<file path="config.mk">
export PLATFORM = ihp-sg13g2
export DESIGN_NAME = wb_dest_tracker_flat
export DESIGN_NICKNAME = d
export VERILOG_FILES = /design/src/rtl/wb_dest_tracker_if.sv /design/src/rtl/wb_dest_tracker.sv /design/src/flat_wrapper.sv
export SDC_FILE = /design/constraint.sdc
export NUM_CORES = 1
export LEC_CHECK = 0
export BUFFER_PORTS_ARGS = -buffer_cell sg13g2_buf_4
export CAP_MARGIN = 40
export CORE_ASPECT_RATIO = 0.9
export CORE_UTILIZATION = 40
export DETAILED_ROUTE_END_ITERATION = 8
export PLACE_DENSITY = 0.69
export SLEW_MARGIN = 20
export SYNTH_ARGS = -nofsm -noshare
export SYNTH_HDL_FRONTEND = slang
export SYNTH_SLANG_ARGS = --single-unit
</file>
<file path="constraint.sdc">
create_clock -name clk -period 1.21 [get_ports clk]
set_input_delay 0.0605 -clock clk [delete_from_list [all_inputs] [get_ports clk]]
set_output_delay 0.0605 -clock clk [all_outputs]
set_load 0.005 [all_outputs]
</file>
<file path="src/rtl/wb_dest_tracker_if.sv">
// wb_dest_tracker_if: ID-stage inputs and per-stage destination/hazard outputs of the destination tracker
interface wb_dest_tracker_if #(
    parameter int STALL_CNT_W = 16
);
    logic [31:0]            ID_inst;
    logic                   ID_valid;
    logic                   flush_id;
    logic                   ext_stall;
    logic                   stall;
    logic [4:0]             EXE_wraddr;
    logic                   EXE_wr_en;
    logic                   EXE_is_load;
    logic [4:0]             MEM_wraddr;
    logic                   MEM_wr_en;
    logic                   MEM_is_load;
    logic [4:0]             WB_wraddr;
    logic                   WB_wr_en;
    logic [STALL_CNT_W-1:0] stall_count;

    modport master (
        output ID_inst, ID_valid, flush_id, ext_stall,
        input  stall, EXE_wraddr, EXE_wr_en, EXE_is_load,
               MEM_wraddr, MEM_wr_en, MEM_is_load, WB_wraddr, WB_wr_en, stall_count
    );

    modport slave (
        input  ID_inst, ID_valid, flush_id, ext_stall,
        output stall, EXE_wraddr, EXE_wr_en, EXE_is_load,
               MEM_wraddr, MEM_wr_en, MEM_is_load, WB_wraddr, WB_wr_en, stall_count
    );
endinterface

</file>
<file path="src/rtl/wb_dest_tracker.sv">
// wb_dest_tracker: carries ID destination registers through EXE/MEM/WB and stalls ID on load-use hazards
module wb_dest_tracker #(
    parameter int STALL_CNT_W  = 16,
    parameter bit LOAD_USE_MEM = 1'b0
) (
    input logic              clk,
    input logic              rst,
    wb_dest_tracker_if.slave bus
);
    logic [5:0]             opcode, func;
    logic [4:0]             rs, rt, rd;
    logic [4:0]             dec_addr;
    logic                   dec_wr, dec_load;
    logic                   rs_rd, rt_rd;
    logic                   hz_exe, hz_mem, hz, bubble;
    logic [4:0]             exe_addr, mem_addr, wb_addr;
    logic                   exe_wr, exe_load, mem_wr, mem_load, wb_wr;
    logic [STALL_CNT_W-1:0] stall_cnt;

    assign opcode = bus.ID_inst[31:26];
    assign rs     = bus.ID_inst[25:21];
    assign rt     = bus.ID_inst[20:16];
    assign rd     = bus.ID_inst[15:11];
    assign func   = bus.ID_inst[5:0];

    always_comb begin
        dec_addr = 5'd0;
        dec_wr   = 1'b0;
        dec_load = 1'b0;
        case (opcode)
            6'h00: begin
                dec_addr = rd;
                dec_wr   = func != 6'h08;
            end
            6'h08, 6'h0a: begin
                dec_addr = rt;
                dec_wr   = 1'b1;
            end
            6'h23: begin
                dec_addr = rt;
                dec_wr   = 1'b1;
                dec_load = 1'b1;
            end
            6'h03: begin
                dec_addr = 5'd31;
                dec_wr   = 1'b1;
            end
            default: ;
        endcase
        // $0 is never written, so a $0 destination collapses to a bubble-like record
        if (dec_addr == 5'd0 || !dec_wr) begin
            dec_addr = 5'd0;
            dec_wr   = 1'b0;
            dec_load = 1'b0;
        end
    end

    assign rs_rd = !((opcode == 6'h00 && (func == 6'h00 || func == 6'h02)) ||
                     opcode == 6'h02 || opcode == 6'h03);
    assign rt_rd = (opcode == 6'h00 && func != 6'h08) ||
                   opcode == 6'h2b || opcode == 6'h04 || opcode == 6'h05;

    // wr_en already implies a nonzero address, so $0 sources can never match
    assign hz_exe = exe_wr && exe_load &&
                    ((rs_rd && rs == exe_addr) || (rt_rd && rt == exe_addr));
    assign hz_mem = LOAD_USE_MEM && mem_wr && mem_load &&
                    ((rs_rd && rs == mem_addr) || (rt_rd && rt == mem_addr));
    assign hz     = bus.ID_valid && !bus.flush_id && (hz_exe || hz_mem);
    assign bubble = hz || bus.flush_id || !bus.ID_valid;

    assign bus.stall = hz && !bus.ext_stall;

    always_ff @(posedge clk or posedge rst) begin
        if (rst) begin
            exe_addr  <= 5'd0;
            exe_wr    <= 1'b0;
            exe_load  <= 1'b0;
            mem_addr  <= 5'd0;
            mem_wr    <= 1'b0;
            mem_load  <= 1'b0;
            wb_addr   <= 5'd0;
            wb_wr     <= 1'b0;
            stall_cnt <= '0;
        end else if (!bus.ext_stall) begin
            wb_addr  <= mem_addr;
            wb_wr    <= mem_wr;
            mem_addr <= exe_addr;
            mem_wr   <= exe_wr;
            mem_load <= exe_load;
            exe_addr <= bubble ? 5'd0 : dec_addr;
            exe_wr   <= bubble ? 1'b0 : dec_wr;
            exe_load <= bubble ? 1'b0 : dec_load;
            if (hz && stall_cnt != '1)
                stall_cnt <= stall_cnt + 1'b1;
        end
    end

    assign bus.EXE_wraddr  = exe_addr;
    assign bus.EXE_wr_en   = exe_wr;
    assign bus.EXE_is_load = exe_load;
    assign bus.MEM_wraddr  = mem_addr;
    assign bus.MEM_wr_en   = mem_wr;
    assign bus.MEM_is_load = mem_load;
    assign bus.WB_wraddr   = wb_addr;
    assign bus.WB_wr_en    = wb_wr;
    assign bus.stall_count = stall_cnt;
endmodule

</file>
<file path="src/flat_wrapper.sv">
// flat-port wrapper written by rule: the top's interface ports become plain ports
module wb_dest_tracker_flat 
#(
    parameter int STALL_CNT_W  = 16,
    parameter bit LOAD_USE_MEM = 1'b0
)
  (clk, rst, bus_ID_inst, bus_ID_valid, bus_flush_id, bus_ext_stall, bus_stall, bus_EXE_wraddr, bus_EXE_wr_en, bus_EXE_is_load, bus_MEM_wraddr, bus_MEM_wr_en, bus_MEM_is_load, bus_WB_wraddr, bus_WB_wr_en, bus_stall_count);
  wb_dest_tracker_if #(.STALL_CNT_W(STALL_CNT_W)) bus_i ();
  input logic clk;
  input logic rst;
  input wire logic [$bits(bus_i.ID_inst)-1:0] bus_ID_inst;
  input wire logic [$bits(bus_i.ID_valid)-1:0] bus_ID_valid;
  input wire logic [$bits(bus_i.flush_id)-1:0] bus_flush_id;
  input wire logic [$bits(bus_i.ext_stall)-1:0] bus_ext_stall;
  output wire logic [$bits(bus_i.stall)-1:0] bus_stall;
  output wire logic [$bits(bus_i.EXE_wraddr)-1:0] bus_EXE_wraddr;
  output wire logic [$bits(bus_i.EXE_wr_en)-1:0] bus_EXE_wr_en;
  output wire logic [$bits(bus_i.EXE_is_load)-1:0] bus_EXE_is_load;
  output wire logic [$bits(bus_i.MEM_wraddr)-1:0] bus_MEM_wraddr;
  output wire logic [$bits(bus_i.MEM_wr_en)-1:0] bus_MEM_wr_en;
  output wire logic [$bits(bus_i.MEM_is_load)-1:0] bus_MEM_is_load;
  output wire logic [$bits(bus_i.WB_wraddr)-1:0] bus_WB_wraddr;
  output wire logic [$bits(bus_i.WB_wr_en)-1:0] bus_WB_wr_en;
  output wire logic [$bits(bus_i.stall_count)-1:0] bus_stall_count;
  assign bus_i.ID_inst = bus_ID_inst;
  assign bus_i.ID_valid = bus_ID_valid;
  assign bus_i.flush_id = bus_flush_id;
  assign bus_i.ext_stall = bus_ext_stall;
  assign bus_stall = bus_i.stall;
  assign bus_EXE_wraddr = bus_i.EXE_wraddr;
  assign bus_EXE_wr_en = bus_i.EXE_wr_en;
  assign bus_EXE_is_load = bus_i.EXE_is_load;
  assign bus_MEM_wraddr = bus_i.MEM_wraddr;
  assign bus_MEM_wr_en = bus_i.MEM_wr_en;
  assign bus_MEM_is_load = bus_i.MEM_is_load;
  assign bus_WB_wraddr = bus_i.WB_wraddr;
  assign bus_WB_wr_en = bus_i.WB_wr_en;
  assign bus_stall_count = bus_i.stall_count;
  wb_dest_tracker #(.STALL_CNT_W(STALL_CNT_W), .LOAD_USE_MEM(LOAD_USE_MEM)) u_core (.clk(clk), .rst(rst), .bus(bus_i));
endmodule
</file>
### Yosys cells after proc, flatten, opt, wreduce, memory -nomap -nowiden

Cells that the tools add are included.

| storage, ports and cells | value |
|---|---|
| bits in latches | 0 |
| logic and storage cells | 64 |
| memory bits (read-only) | 0 |
| input port bits | 37 |
| output and inout bits | 37 |
| memories kept | 0 |
| bits in writable memories | 0 |
| register bits after elaboration | 36 |

| cells by class | value |
|---|---|
| shifts and indexed selects | 0 |
| divide/modulo/power cells | 0 |
| reduce and logical (&&, ||, !) cells | 31 |
| multiplexer cells | 9 |
| bitwise operators | 1 |
| add/subtract/negate cells | 1 |
| multipliers | 0 |
| equality and inequality tests | 13 |
| order comparisons | 0 |

Operators with widths:

| operator | number |
|---|---|
| == test 6 x 2 -> 1 bit, second input constant | 3 |
| adder 16 x 1 -> 16 bit, second input constant | 1 |
| inequality test 16 bit, second input constant | 1 |
| one-hot mux 5 bit (3 select lines) | 1 |
| == test 6 x 3 -> 1 bit, second input constant | 2 |
| == test 6 x 4 -> 1 bit, second input constant | 2 |
| == test 6 bit, second input constant | 2 |
| logical NOT 6 bit | 2 |
| == test 5 bit | 2 |
| logical AND 1 bit | 10 |
| logical OR 1 bit | 10 |
| 2-to-1 mux 5 bit | 2 |
| inequality test 6 x 4 -> 1 bit, second input constant | 1 |
| logical NOT 1 bit | 5 |
| logical NOT 5 bit | 1 |
| 2-to-1 mux 1 bit | 5 |
| OR reduction 4 bit | 1 |
| OR reduction 3 bit | 1 |
| one-hot mux 1 bit (2 select lines) | 1 |
| AND reduction 2 bit | 1 |
| NOT 1 bit | 1 |

### Longest topological paths before layout

Gate-level depths: netlist of the first run.

| depth | value |
|---|---|
| word-level depth | 13 |
| mapped depth | 8 |
| mapped depth without buffers | 6 |

### Worst setup path after synthesis of the first run

OpenSTA, ideal clock, no wires.

| timing path | value |
|---|---|
| path type | register -> register |
| start point | register u_core.exe_addr[1], in the netlist u_core.bus.EXE_wraddr[1] |
| end point | register u_core.stall_cnt[10], in the netlist u_core.bus.stall_count[10] |
| arrival time | 1.190 ns |
| required time | 1.087 ns |
| setup time | 0.123 ns |
| slack | -0.103 ns |
| stages on the path, launching flop included | 8 |
| buffers on the path | 1 |
| clock period less this slack | 1.313 ns |
| cells stage by stage | dfrbpq_1 xor2_1 nor4_1 nand3_1 o21ai_1 buf_8 nand4_1 xnor2_1 |

| on the way | value |
|---|---|
| word-level cells in the longest chain between the ends | 7 |
| elaborated cells between the ends (all ways) | 9 |
| classes of those cells | 2 x eq/ne; 7 x reduce/logical |

RTL lines:

| element | RTL line | text |
|---|---|---|
| start, declared | wb_dest_tracker.sv:16 | `logic [4:0] exe_addr, mem_addr, wb_addr;` |
| start signal, assigned | wb_dest_tracker.sv:90 | `exe_addr <= bubble ? 5'd0 : dec_addr;` |
| == test 5 bit | wb_dest_tracker.sv:65 | `((rs_rd && rs == exe_addr) \|\| (rt_rd && rt == exe_addr));` |
| logical AND 1 bit | wb_dest_tracker.sv:65 |  |
| logical OR 1 bit * | wb_dest_tracker.sv:65 |  |
| logical AND 1 bit * | wb_dest_tracker.sv:64 | `assign hz_exe = exe_wr && exe_load &&` |
| logical AND 1 bit * | wb_dest_tracker.sv:68 | `assign hz = bus.ID_valid && !bus.flush_id && (hz_exe \|\| hz_mem);` |
| logical AND 1 bit * | wb_dest_tracker.sv:93 | `if (hz && stall_cnt != '1)` |
| AND reduction 2 bit (no source line) * | -- |  |
| end signal, assigned | wb_dest_tracker.sv:94 | `stall_cnt <= stall_cnt + 1'b1;` |
| end, declared | wb_dest_tracker.sv:18 | `logic [STALL_CNT_W-1:0] stall_cnt;` |

Every way passes the cells marked *; elsewhere a longest branch is shown, timed or not.
A chain may end at the register's enable or synchronous reset.

### Worst setup path after layout of the first run

| timing path | value |
|---|---|
| start point | register u_core.exe_addr[0], in the netlist u_core.bus.EXE_wraddr[0] |
| end point | register u_core.stall_cnt[6], in the netlist u_core.bus.stall_count[6] |

The elaborated chain is that of the path after synthesis.

==> results of run 1 <==
[synthesized netlist by cell type (all sizes together), types with 7 or more instances]
| cell | number |
|---|---|
| xor2 | 9 |
| a22oi | 10 |
| nor2b | 8 |
| nand4 | 10 |
| mux2 | 17 |
| xnor2 | 11 |
| and2 | 7 |
| nand3 | 10 |
| nand2 | 17 |
| dfrbpq | 36 |
| buf | 7 |
[metal layers]
layer | vias to the layer above | track usage, % | wire [µm]
Metal5 | - | 0 | 14
Metal4 | 2 | 0 | 37
Metal3 | 18 | 10.5 | 3300
Metal2 | 743 | 15.8 | 4020
Metal1 | 927 | - | -
[sequential cells by signal, indices dropped and copies added, names as in the netlist, 5 cells and up]
| name | flops |
|---|---|
| u_core.bus.MEM_wraddr | 5 |
| u_core.bus.stall_count | 16 |
| u_core.bus.EXE_wraddr | 5 |
| u_core.bus.WB_wraddr | 5 |
[worst min-delay path: cells and delay by family]
family          cells  cell delay (ns)
buf+inv             1             0.07
compound gates      1             0.06
simple gates        1             0.05
[per-stage QoR]
step,util (%),hold slack [ns]
2_1_floorplan,-,0.188
3_3_place_gp,55.1,0.284
3_5_place_dp,55.1,0.288
4_1_cts,57.7,0.0465
5_1_grt,58.0,0.0502
6_report,58.0,0.0512
[worst paths after layout]
kind,cells after the start,end,slack (ns),startpoint
min,3,u_core.bus.EXE_wraddr[1],0.05,bus_ext_stall
max,8,u_core.bus.stall_count[6],-0.07,u_core.bus.EXE_wraddr[0]
min in group asynchronous,2,u_core.bus.stall_count[8],0.19,rst
max reg2reg,8,u_core.bus.stall_count[6],-0.07,u_core.bus.EXE_wraddr[0]
max in group asynchronous,4,u_core.bus.WB_wraddr[3],0.66,rst
min reg2reg,1,u_core.bus.stall_count[7],0.29,u_core.bus.stall_count[7]
[cell type report]
type / count / share of cell area [%]
clock buffers: 12 / 3.09
flip-flops and latches: 36 / 35.9
multi-input cells: 142 / 33.3
clock inverters: 4 / 0.441
repair buffers: 103 / 26.8
inverters: 5 / 0.551
[repair_timing]
item / in CTS / in global routing
setup buffers: 2 / 2
pin swaps: 9 / 14
cloned: 0 / 0
endpoints found under the setup margin: 18 / 24
gates resized for setup: 3 / 3
hold buffers: 0 / 0
[kinds of logic after synthesis]
group                  count (synthesis)
buffers and inverters                 12
multiplexers                          17
AO/OA/AOI/OAI                         21
AND/OR/NAND/NOR                       84
XOR/XNOR                              20
flip-flops                            36
[power groups by stage]
stage | clock, mW | combinational (mW) | sequential, mW
5_1_grt | 0.663 | 0.165 | 1.61
3_5_place_dp | 0 | 0.150 | 1.63
6_report | 0.597 | 0.152 | 1.61
2_1_floorplan | 0 | 0.0581 | 1.63
3_3_place_gp | 0 | 0.148 | 1.63
4_1_cts | 0.611 | 0.152 | 1.61
==> summary.txt, run 1 <==
Finish
  • Sequential cell area: 1770 µm²
  • Commonest non-fill, non-tap cells in the layout: buf_4 (78), buf_1 (32), dfrbpq_1 (32)
  • FILL cells: 462
  • Commonest non-fill, non-tap cell in the layout: buf_4
  • Share of layout cells above drive strength 1: 31.1%
  • Final nets: 334
  • Syn-to-layout area delta: 41.2%
  • Final instance area: 4940 µm²
  • N_diodes: 0
  • Multi-input gate area: 1640 µm²
  • Post-Layout Cell Count: ~300

STA
  • RSZ-0062 raised after global routing: true
  • FMAX: 782 MHz
  • Pins over their fanout limit: 0
  • Slew @ Worst Pin: 0.237 ns
  • Max-slew violation count: 0
  • Fin. Hold Viols: 0
  • Clk_skew: ~0.0057 ns
  • Setup TNS Final: -0.594 ns
  • Final worst slack: -0.0691 ns
  • Tmin final: 1.28 ns
  • Final setup viols: 12
  • Worst slew margin: 90.5%
  • Final period util: 106%

Yosys
  • Synthesized flop and latch total: 36
  • Area contributors post-synth: dfrbpq_1 (50%), mux2_1 (8.8%), xnor2_1 (4.6%)
  • Largest area contributor in the netlist: dfrbpq_1
  • Syn_area_per_cell: 18.4 µm²
  • Syn nets: 227
  • Ys flop type: dfrbpq_1
  • Area share of the largest cell type after synthesis: 50.4%
  • Main combinational cell family by area after synthesis: simple AND/OR/NAND/NOR gates
  • Mux share of post-synthesis cell area: 8.82%
  • Netlist Area Pre-Place: 3500 µm²
  • Cell variety after synth: 29
  • Synthesis Warnings: 1
  • Xor-xnor portion of the synthesized cell area: under 10%
  • Compound-Gate Fraction of Synth Area: 6.37%
  • Simple-gate share of the synthesized area: 22.7%
  • Cells after synthesis: 190
  • Sequential-to-total area share from yosys stat: 50.4%

Detailed routing
  • Drt via density: 5.60
  • Wire per inst: approximately 24 µm
  • WL final: 7370 µm
  • Drt first pass iters: 5
  • # DRC: 0
  • Starting DRT DRC Count: 87
  • Remaining antenna violation count: 0
  • Vias: approximately 1700

Pwr
  • Pleak: 259 nW
  • Power per Cell Area: 477 nW/µm²
  • Comb pwr share: 6.4%
  • Sequential power share: 68.2%
  • Max rail drop VDD: 6730 µV
  • Int Pwr: 2.00 mW
  • P_sw: 0.353 mW
  • Net Sw Frac: between 10% and 20%
  • Clk pwr share: 25.3%
  • Final Power: roughly 2.4 mW

Setup path
  • CP max stage cell: dfrbpq_2
  • Cells along the critical path: xor2_1 > nor4_2 > nand3_1 > o21ai_1 > buf_8 > buf_16 > nand4_1 > xnor2_1
  • Kind of critical path: reg2reg
  • Buffer and inverter count on the worst path: 2
  • Worst Setup End Kind: flop
  • Crit Path Max Fanout: 8
  • CP arrival: roughly 1.4 ns
  • CP required: 1.32 ns
  • Worst setup SP type: flop
  • Cell family with most CP delay: simple AND/OR/NAND/NOR gates
  • CP max stage delay: 0.20 ns

Floorplanning
  • Die area: around 17000 µm²
  • Row count: 23
  • Core Area: 8510 µm²
  • Die width: 134 µm
  • Tap cells: 0
  • # IOs: 74
  • Starting Density: 41.1%
  • Die height: 124 µm

GRT
  • Vias in the first global route: 1849
  • Global-route wire length before repair: 11700 µm
  • Gr ovfl total: 0
  • Largest net degree at the start of global routing: 9
  • Initial antenna violation count: 0
  • GRT Total Usage: 6.44%

Clocking
  • Clock-pin slew on the worst setup and hold paths: around 0.040 ns
  • Latest clock arrival within the worst-skew pair: 0.23 ns
  • H-tree depth: 3
  • TritonCTS clock tree: done
  • CTS Sinks: 36
  • Clock Path Buffers: 2
  • Number of CTS-inserted buffers: 9
  • Root buffer cell: buf_4

Status
  • Failing checks: negative setup slack
  • Status: finished, violations left

Flow run
  • Max-cap viol count: 0

Placement
  • Cell area after placement: 4690 µm²
  • Post-detail-place hpwl: between 6000 and 7000 µm
  • Port Buffer Count: 68
  • Dpl ws: -0.0911 ns
  • Cell count after placement: 283
  • RePlAce Congestion: 0.534

Worst hold path
  • Path category of the worst min-delay check: in2reg
Note: power is estimated with default switching activity, not from simulation.
==> run 2, diff against run 1 <==
--- a/config.mk
+++ b/config.mk
@@ -9,4 +9,5 @@
 export CAP_MARGIN = 40
 export CORE_ASPECT_RATIO = 0.9
+export CORE_MARGIN = 20
 export CORE_UTILIZATION = 40
 export DETAILED_ROUTE_END_ITERATION = 8
==> constraint.sdc (replaced) <==
create_clock -name clk -period 1.21 [get_ports clk]
set_input_delay 0.242 -clock clk [delete_from_list [all_inputs] [get_ports clk]]
set_output_delay 0.242 -clock clk [all_outputs]
set_load 0.005 [all_outputs]
==> run 2 against run 1 <==
  * The flow still finishes with violations (negative setup slack)
  * Clock power is 8.5% lower
  * Register-to-register slack worse by 0.18 ns
  * Worst hold slack better by 0.25 ns
  * Die area grew 7.9%
  * Fmax fell by 16%
  * Combinational power rose by 13%
  * Setup slack lost 0.24 ns
  * Clock skew decreased by 0.0032 ns
  * Non-clock buffer count grew 35
  * Sequential share of layout area fell by 1.7 points
==> summary.txt, run 2 (synthesized netlist as in run 1, its figures left out) <==
Floorplanning
  • Die width: 139 µm (was 134 µm)
  • Starting Density: 42.7% (was 41.1%)
  • # IOs: 74 (unchanged)
  • Die height: 129 µm (was 124 µm)
  • Core Area: 8180 µm² (was 8510 µm²)
  • Row count: 22 (was 23)
  • Tap cells: 0 (unchanged)
  • Die area: 17800 µm² (was 16500 µm²)

STA
  • Slew @ Worst Pin: 0.212 ns (was 0.237 ns)
  • Final setup viols: 24 (was 12)
  • FMAX: 657 MHz (was 782 MHz)
  • RSZ-0062 raised after global routing: true (unchanged)
  • Final worst slack: -0.312 ns (was -0.0691 ns)
  • Tmin final: 1.52 ns (was 1.28 ns)
  • Clk_skew: 0.00251 ns (was 0.00566 ns)
  • Setup TNS Final: -3.89 ns (was -0.594 ns)
  • Final period util: 126% (was 106%)
  • Pins over their fanout limit: 0 (unchanged)
  • Max-slew violation count: 0 (unchanged)
  • Fin. Hold Viols: 0 (unchanged)
  • Worst slew margin: 91.5% (was 90.5%)

Setup path
  • Worst setup SP type: flop (unchanged)
  • CP max stage delay: 0.19 ns (was 0.20 ns)
  • CP required: 0.97 ns (was 1.32 ns)
  • Cells along the critical path: buf_2 > xor2_1 > nor4_2 > buf_2 > nand3_1 > o21ai_1 > and2_2 > buf_8 (was xor2_1 > nor4_2 > nand3_1 > o21ai_1 > buf_8 > buf_16 > nand4_1 > xnor2_1)
  • Worst Setup End Kind: output port (was flop)
  • Reg-to-Reg End: u_core.bus.stall_count[12] (was u_core.bus.stall_count[6])
  • Register-to-register setup slack: -0.25 ns (was -0.07 ns)
  • Crit Path Max Fanout: 2 (was 8)
  • Crit-path most repeated cell: buf_2
  • CP max stage cell: dfrbpq_2 (unchanged)
  • Critical Path Start: u_core.bus.EXE_wraddr[2] (was u_core.bus.EXE_wraddr[0])
  • CP Capture Point: bus_stall (was u_core.bus.stall_count[6])
  • FF-to-FF path depth: 10 (was 8)
  • CP arrival: 1.28 ns (was 1.39 ns)
  • Kind of critical path: reg2out (was reg2reg)
  • Reg-to-reg startpoint: u_core.bus.EXE_wraddr[2] (was u_core.bus.EXE_wraddr[0])

Detailed routing
  • Drt via density: 5.43 (was 5.60)
  • Drt first pass iters: 4 (was 5)
  • # DRC: 0 (unchanged)
  • WL final: 8060 µm (was 7370 µm)
  • Remaining antenna violation count: 0 (unchanged)
  • Starting DRT DRC Count: 118 (was 87)
  • Vias: 1812 (was 1690)
  • Wire per inst: 24.1 µm (was 24.4 µm)

Finish
  • Largest register FFs: 16 (unchanged)
  • N_diodes: 0 (unchanged)
  • Multi-input gate area: 1640 µm² (unchanged)
  • Final nets: 369 (was 334)
  • Post-Layout Cell Count: 334 (was 302)
  • Final instance area: 5180 µm² (was 4940 µm²)
  • Commonest non-fill, non-tap cell in the layout: buf_4 (unchanged)
  • FILL cells: 443 (was 462)
  • Commonest non-fill, non-tap cells in the layout: buf_4 (78), buf_1 (55), dfrbpq_1 (32) (was buf_4 (78), buf_1 (32), dfrbpq_1 (32))
  • Share of layout cells above drive strength 1: 30.8% (was 31.1%)
  • Syn-to-layout area delta: 48.1% (was 41.2%)
  • Sequential cell area: 1770 µm² (unchanged)

Clocking
  • Latest clock arrival within the worst-skew pair: 0.22 ns (was 0.23 ns)
  • Clock-pin slew on the worst setup and hold paths: 0.04 ns (about the same)
  • Clock Path Buffers: 2 (unchanged)
  • Hold Buf Count CTS: 0 (unchanged)
  • TritonCTS clock tree: done (unchanged)
  • Root buffer cell: buf_4 (unchanged)
  • H-tree depth: 3 (unchanged)
  • Number of CTS-inserted buffers: 9 (unchanged)
  • CTS Sinks: 36 (unchanged)

Placement
  • RePlAce Congestion: 0.527 (was 0.534)
  • Port Buffer Count: 68 (unchanged)
  • Dpl ws: -0.302 ns (was -0.0911 ns)
  • Cell area after placement: 4930 µm² (was 4690 µm²)
  • Cell count after placement: 315 (was 283)
  • Post-detail-place hpwl: 6790 µm (was 6050 µm)

GRT
  • Gr ovfl total: 0 (unchanged)
  • Initial antenna violation count: 0 (unchanged)
  • Global-route wire length before repair: 12500 µm (was 11700 µm)
  • Vias in the first global route: 1928 (was 1849)
  • GRT Total Usage: 6.35% (was 6.44%)
  • Largest net degree at the start of global routing: 9 (unchanged)

Flow run
  • Max-cap viol count: 0 (unchanged)

Status
  • Status: finished, violations left (unchanged)
  • Failing checks: negative setup slack (unchanged)

Pwr
  • Max rail drop VDD: 4390 µV (was 6730 µV)
  • Pleak: 220 nW (was 259 nW)
  • Final Power: 2.33 mW (was 2.36 mW)
  • Power per Cell Area: 449 nW/µm² (was 477 nW/µm²)

Worst hold path
  • Path category of the worst min-delay check: reg2reg (was in2reg)
==> run 2: cell types whose count changed in the layout (fill, tap and decap cells not counted) <==
cell,before,now
buf_1,32,55
buf_16,1,0
buf_2,2,10
buf_8,2,4
==> run 2: worst min-delay path by stage <==
stage	from	to	slack (ns)	cells after the start
floorplan	u_core.bus.stall_count[7]	u_core.bus.stall_count[7]	0.28	1
global placement	u_core.bus.stall_count[10]	u_core.bus.stall_count[10]	0.29	1
detailed placement	u_core.bus.stall_count[8]	u_core.bus.stall_count[8]	0.29	2
CTS	u_core.bus.stall_count[8]	u_core.bus.stall_count[8]	0.30	2
global route	bus_ID_inst[12]	u_core.bus.EXE_wraddr[1]	0.30	4
finish	u_core.bus.stall_count[10]	u_core.bus.stall_count[10]	0.30	1
==> run 2: layout make-up <==
type	instances	share of cell area, %
Clock buffer	9	2.52
Clock inverter	4	0.420
Inverter	5	0.525
Multi-Input combinational cell	142	31.7
Sequential cell	36	34.2
Timing Repair Buffer	138	30.6
==> run 2: metal layers <==
layer   global-route usage (%)  vias up  wire [µm]
Metal2                    17.4      794       4560
Metal3                    9.25       20       3400
Metal4                       0        0        101
Metal5                       0        -          0
Metal1                       -      998          -
==> run 2: what timing repair did <==
item	in CTS	in global routing
pin swaps	3	6
setup endpoints to repair	24	24
gates resized for setup	8	8
setup buffers	5	3
cloned	0	0
==> run 2: per-stage QoR <==
step	hold slack (ns)	util, %
after floorplan	0.276	-
after global placement	0.291	60.2
after detailed placement	0.292	60.2
after CTS	0.302	63.1
after global routing	0.303	63.3
final	0.301	63.3
==> run 2: report_power, final <==
| part | total (mW) | internal (mW) | switching [mW] |
|---|---|---|---|
| Sequential | 1.61 | 1.61 | 0.00188 |
| Clock | 0.546 | 0.282 | 0.264 |
| Combinational | 0.172 | 0.103 | 0.0691 |
==> run 2: worst max-delay path, delay by kind of cell, from the launching register on <==
kind / cells / cell delay, ns
AND/OR/NAND/NOR: 3 / 0.41
buffers and inverters: 3 / 0.27
flip-flops: 1 / 0.19
XOR/XNOR: 1 / 0.10
AO/OA/AOI/OAI: 1 / 0.08
==> run 3, diff against run 2 <==
- CORE_MARGIN: 20 -> 18
==> run 3 against run 2 <==
  * Wire length down 6.8%
  * Flip-flop and latch count unchanged
  * The run still ends with negative setup slack unresolved
  * Via count down 4.5%
  * Global-route usage up 0.14 points
  * Clock power up 1%
  * Utilization down 3.1 points
  * Sequential power about the same
  * Cell count down 2.4%
==> summary.txt, run 3 (synthesized netlist as in run 1, its figures left out) <==
Finish
  • N_diodes: 0 (unchanged)
  • Final core utilization: 60.2% (was 63.3%)
  • Share of layout cells above drive strength 1: 29.4% (was 30.8%)
  • Commonest non-fill, non-tap cell in the layout: buf_4 (unchanged)
  • FILL cells: 458 (was 443)
  • Final instance area: 5130 µm² (was 5180 µm²)
  • Largest register FFs: 16 (unchanged)
  • Post-Layout Cell Count: 326 (was 334)
  • Final nets: 361 (was 369)
  • Commonest non-fill, non-tap cells in the layout: buf_4 (77), buf_1 (54), dfrbpq_1 (33) (was buf_4 (78), buf_1 (55), dfrbpq_1 (32))
  • Syn-to-layout area delta: 46.6% (was 48.1%)

Detailed routing
  • Drt first pass iters: 5 (was 4)
  • Wire per inst: 23.0 µm (was 24.1 µm)
  • Drt via density: 5.31 (was 5.43)
  • Starting DRT DRC Count: 90 (was 118)
  • Vias: 1730 (was 1812)
  • # DRC: 0 (unchanged)
  • WL final: 7510 µm (was 8060 µm)
  • Remaining antenna violation count: 0 (unchanged)

Pwr
  • Pleak: 247 nW (was 220 nW)
  • Max rail drop VDD: 4100 µV (was 4390 µV)
  • Final Power: 2.33 mW (about the same)
  • Power per Cell Area: 454 nW/µm² (was 449 nW/µm²)

STA
  • Worst slew margin: 91.9% (was 91.5%)
  • Max-slew violation count: 0 (unchanged)
  • Clk_skew: 0.00428 ns (was 0.00251 ns)
  • Fin. Hold Viols: 0 (unchanged)
  • Pins over their fanout limit: 0 (unchanged)
  • Hold Slack: 0.295 ns (was 0.301 ns)
  • Slew @ Worst Pin: 0.203 ns (was 0.212 ns)
  • FMAX: 698 MHz (was 657 MHz)
  • RSZ-0062 raised after global routing: true (unchanged)
  • Setup TNS Final: -2.38 ns (was -3.89 ns)
  • Final setup viols: 24 (unchanged)
  • Tmin final: 1.43 ns (was 1.52 ns)
  • Final period util: 118% (was 126%)
  • Final worst slack: -0.222 ns (was -0.312 ns)

Clocking
  • TritonCTS clock tree: done (unchanged)
  • Latest clock arrival within the worst-skew pair: 0.22 ns (about the same)
  • Root buffer cell: buf_4 (unchanged)
  • CTS Sinks: 36 (unchanged)
  • Clock-pin slew on the worst setup and hold paths: 0.04 ns (about the same)
  • H-tree depth: 3 (unchanged)
  • Number of CTS-inserted buffers: 9 (unchanged)
  • Clock Path Buffers: 2 (unchanged)

Setup path
  • CP max stage cell: dfrbpq_2 (unchanged)
  • Worst Setup End Kind: output port (unchanged)
  • Cells along the critical path: buf_2 > xor2_1 > nor4_2 > nand3_1 > o21ai_1 > and2_2 > buf_8 (was buf_2 > xor2_1 > nor4_2 > buf_2 > nand3_1 > o21ai_1 > and2_2 > buf_8)
  • CP max stage delay: 0.20 ns (was 0.19 ns)
  • Crit Path Max Fanout: 3 (was 2)
  • Worst setup SP type: flop (unchanged)
  • CP required: 0.97 ns (about the same)
  • CP arrival: 1.19 ns (was 1.28 ns)
  • Kind of critical path: reg2out (unchanged)

GRT
  • Global-route wire length before repair: 12000 µm (was 12500 µm)
  • Gr ovfl total: 0 (unchanged)
  • Vias in the first global route: 1909 (was 1928)
  • Largest net degree at the start of global routing: 9 (unchanged)
  • GRT Total Usage: 6.50% (was 6.35%)
  • Initial antenna violation count: 0 (unchanged)

Flow run
  • Max-cap viol count: 0 (unchanged)

Floorplanning
  • # IOs: 74 (unchanged)
  • Die area: 16800 µm² (was 17800 µm²)
  • Core Area: 8510 µm² (was 8180 µm²)
  • Tap cells: 0 (unchanged)
  • Row count: 23 (was 22)
  • Die height: 125 µm (was 129 µm)
  • Die width: 135 µm (was 139 µm)
  • Starting Density: 41.1% (was 42.7%)

Worst hold path
  • Path category of the worst min-delay check: reg2reg (unchanged)

Placement
  • RePlAce Congestion: 0.558 (was 0.527)
  • Dpl ws: -0.313 ns (was -0.302 ns)
  • Cell count after placement: 312 (was 315)
  • Cell area after placement: 4910 µm² (was 4930 µm²)
  • Port Buffer Count: 68 (unchanged)
  • Post-detail-place hpwl: 6290 µm (was 6790 µm)

Status
  • Failing checks: negative setup slack (unchanged)
  • Status: finished, violations left (unchanged)
run 3: changes by cell type in the layout (fill, tap and decap cells not counted):
| cell | before | now |
|---|---|---|
| buf_4 | 78 | 77 |
| nor4_2 | 2 | 3 |
| nor4_1 | 4 | 3 |
| dfrbpq_1 | 32 | 33 |
| dfrbpq_2 | 4 | 3 |
| buf_8 | 4 | 5 |
| buf_2 | 10 | 3 |
| buf_1 | 55 | 54 |
run 3: what timing repair did:
action / 4_1_cts / 5_1_grt
setup buffers: 5 / 1
gates cloned: 0 / 0
hold buffers: 0 / 0
gates resized for setup: 9 / 3
pin swaps: 5 / 6
endpoints found under the setup margin: 24 / 24
run 3: path summary, 6_finish.rpt:
check	startpoint	to	slack (ns)	cells after the start
max	u_core.bus.EXE_wraddr[2]	bus_stall	-0.22	7
min	u_core.bus.stall_count[10]	u_core.bus.stall_count[10]	0.30	1
max reg2reg	u_core.bus.EXE_wraddr[2]	u_core.bus.stall_count[11]	-0.16	9
min reg2reg	u_core.bus.stall_count[10]	u_core.bus.stall_count[10]	0.30	1
max in group asynchronous	rst	u_core.bus.stall_count[6]	0.58	4
min in group asynchronous	rst	u_core.bus.MEM_wr_en	0.34	2
run 3: per-layer routing:
| metal | GRT usage (%) | vias to the layer above | wire length [µm] |
|---|---|---|---|
| Metal5 | 0 | - | 0 |
| Metal4 | 0 | 0 | 74 |
| Metal3 | 10.6 | 6 | 3300 |
| Metal2 | 15.9 | 746 | 4140 |
| Metal1 | - | 978 | - |
run 3: worst max-delay path: cells and delay by family, from the launching register on:
family                 cells  cell delay (ns)
AND/OR/NAND/NOR            3             0.45
XOR/XNOR                   1             0.10
buffers and inverters      2             0.15
flip-flops                 1             0.20
AO/OA/AOI/OAI              1             0.07
run 3: layout make-up:
type | count | area (µm²) | area share [%]
Inverter | 5 | 27.2 | 0.531
Clock buffer | 9 | 131 | 2.55
Timing Repair Buffer | 130 | 1520 | 29.7
Multi-Input combinational cell | 142 | 1650 | 32.3
Sequential cell | 36 | 1770 | 34.5
Clock inverter | 4 | 21.8 | 0.425
run 3: report_power, final:
group,switching (mW),internal (mW),total (mW)
clock,0.270,0.282,0.552
combinational,0.0686,0.0975,0.166
sequential,0.00174,1.61,1.61
total,0.341,1.99,2.33
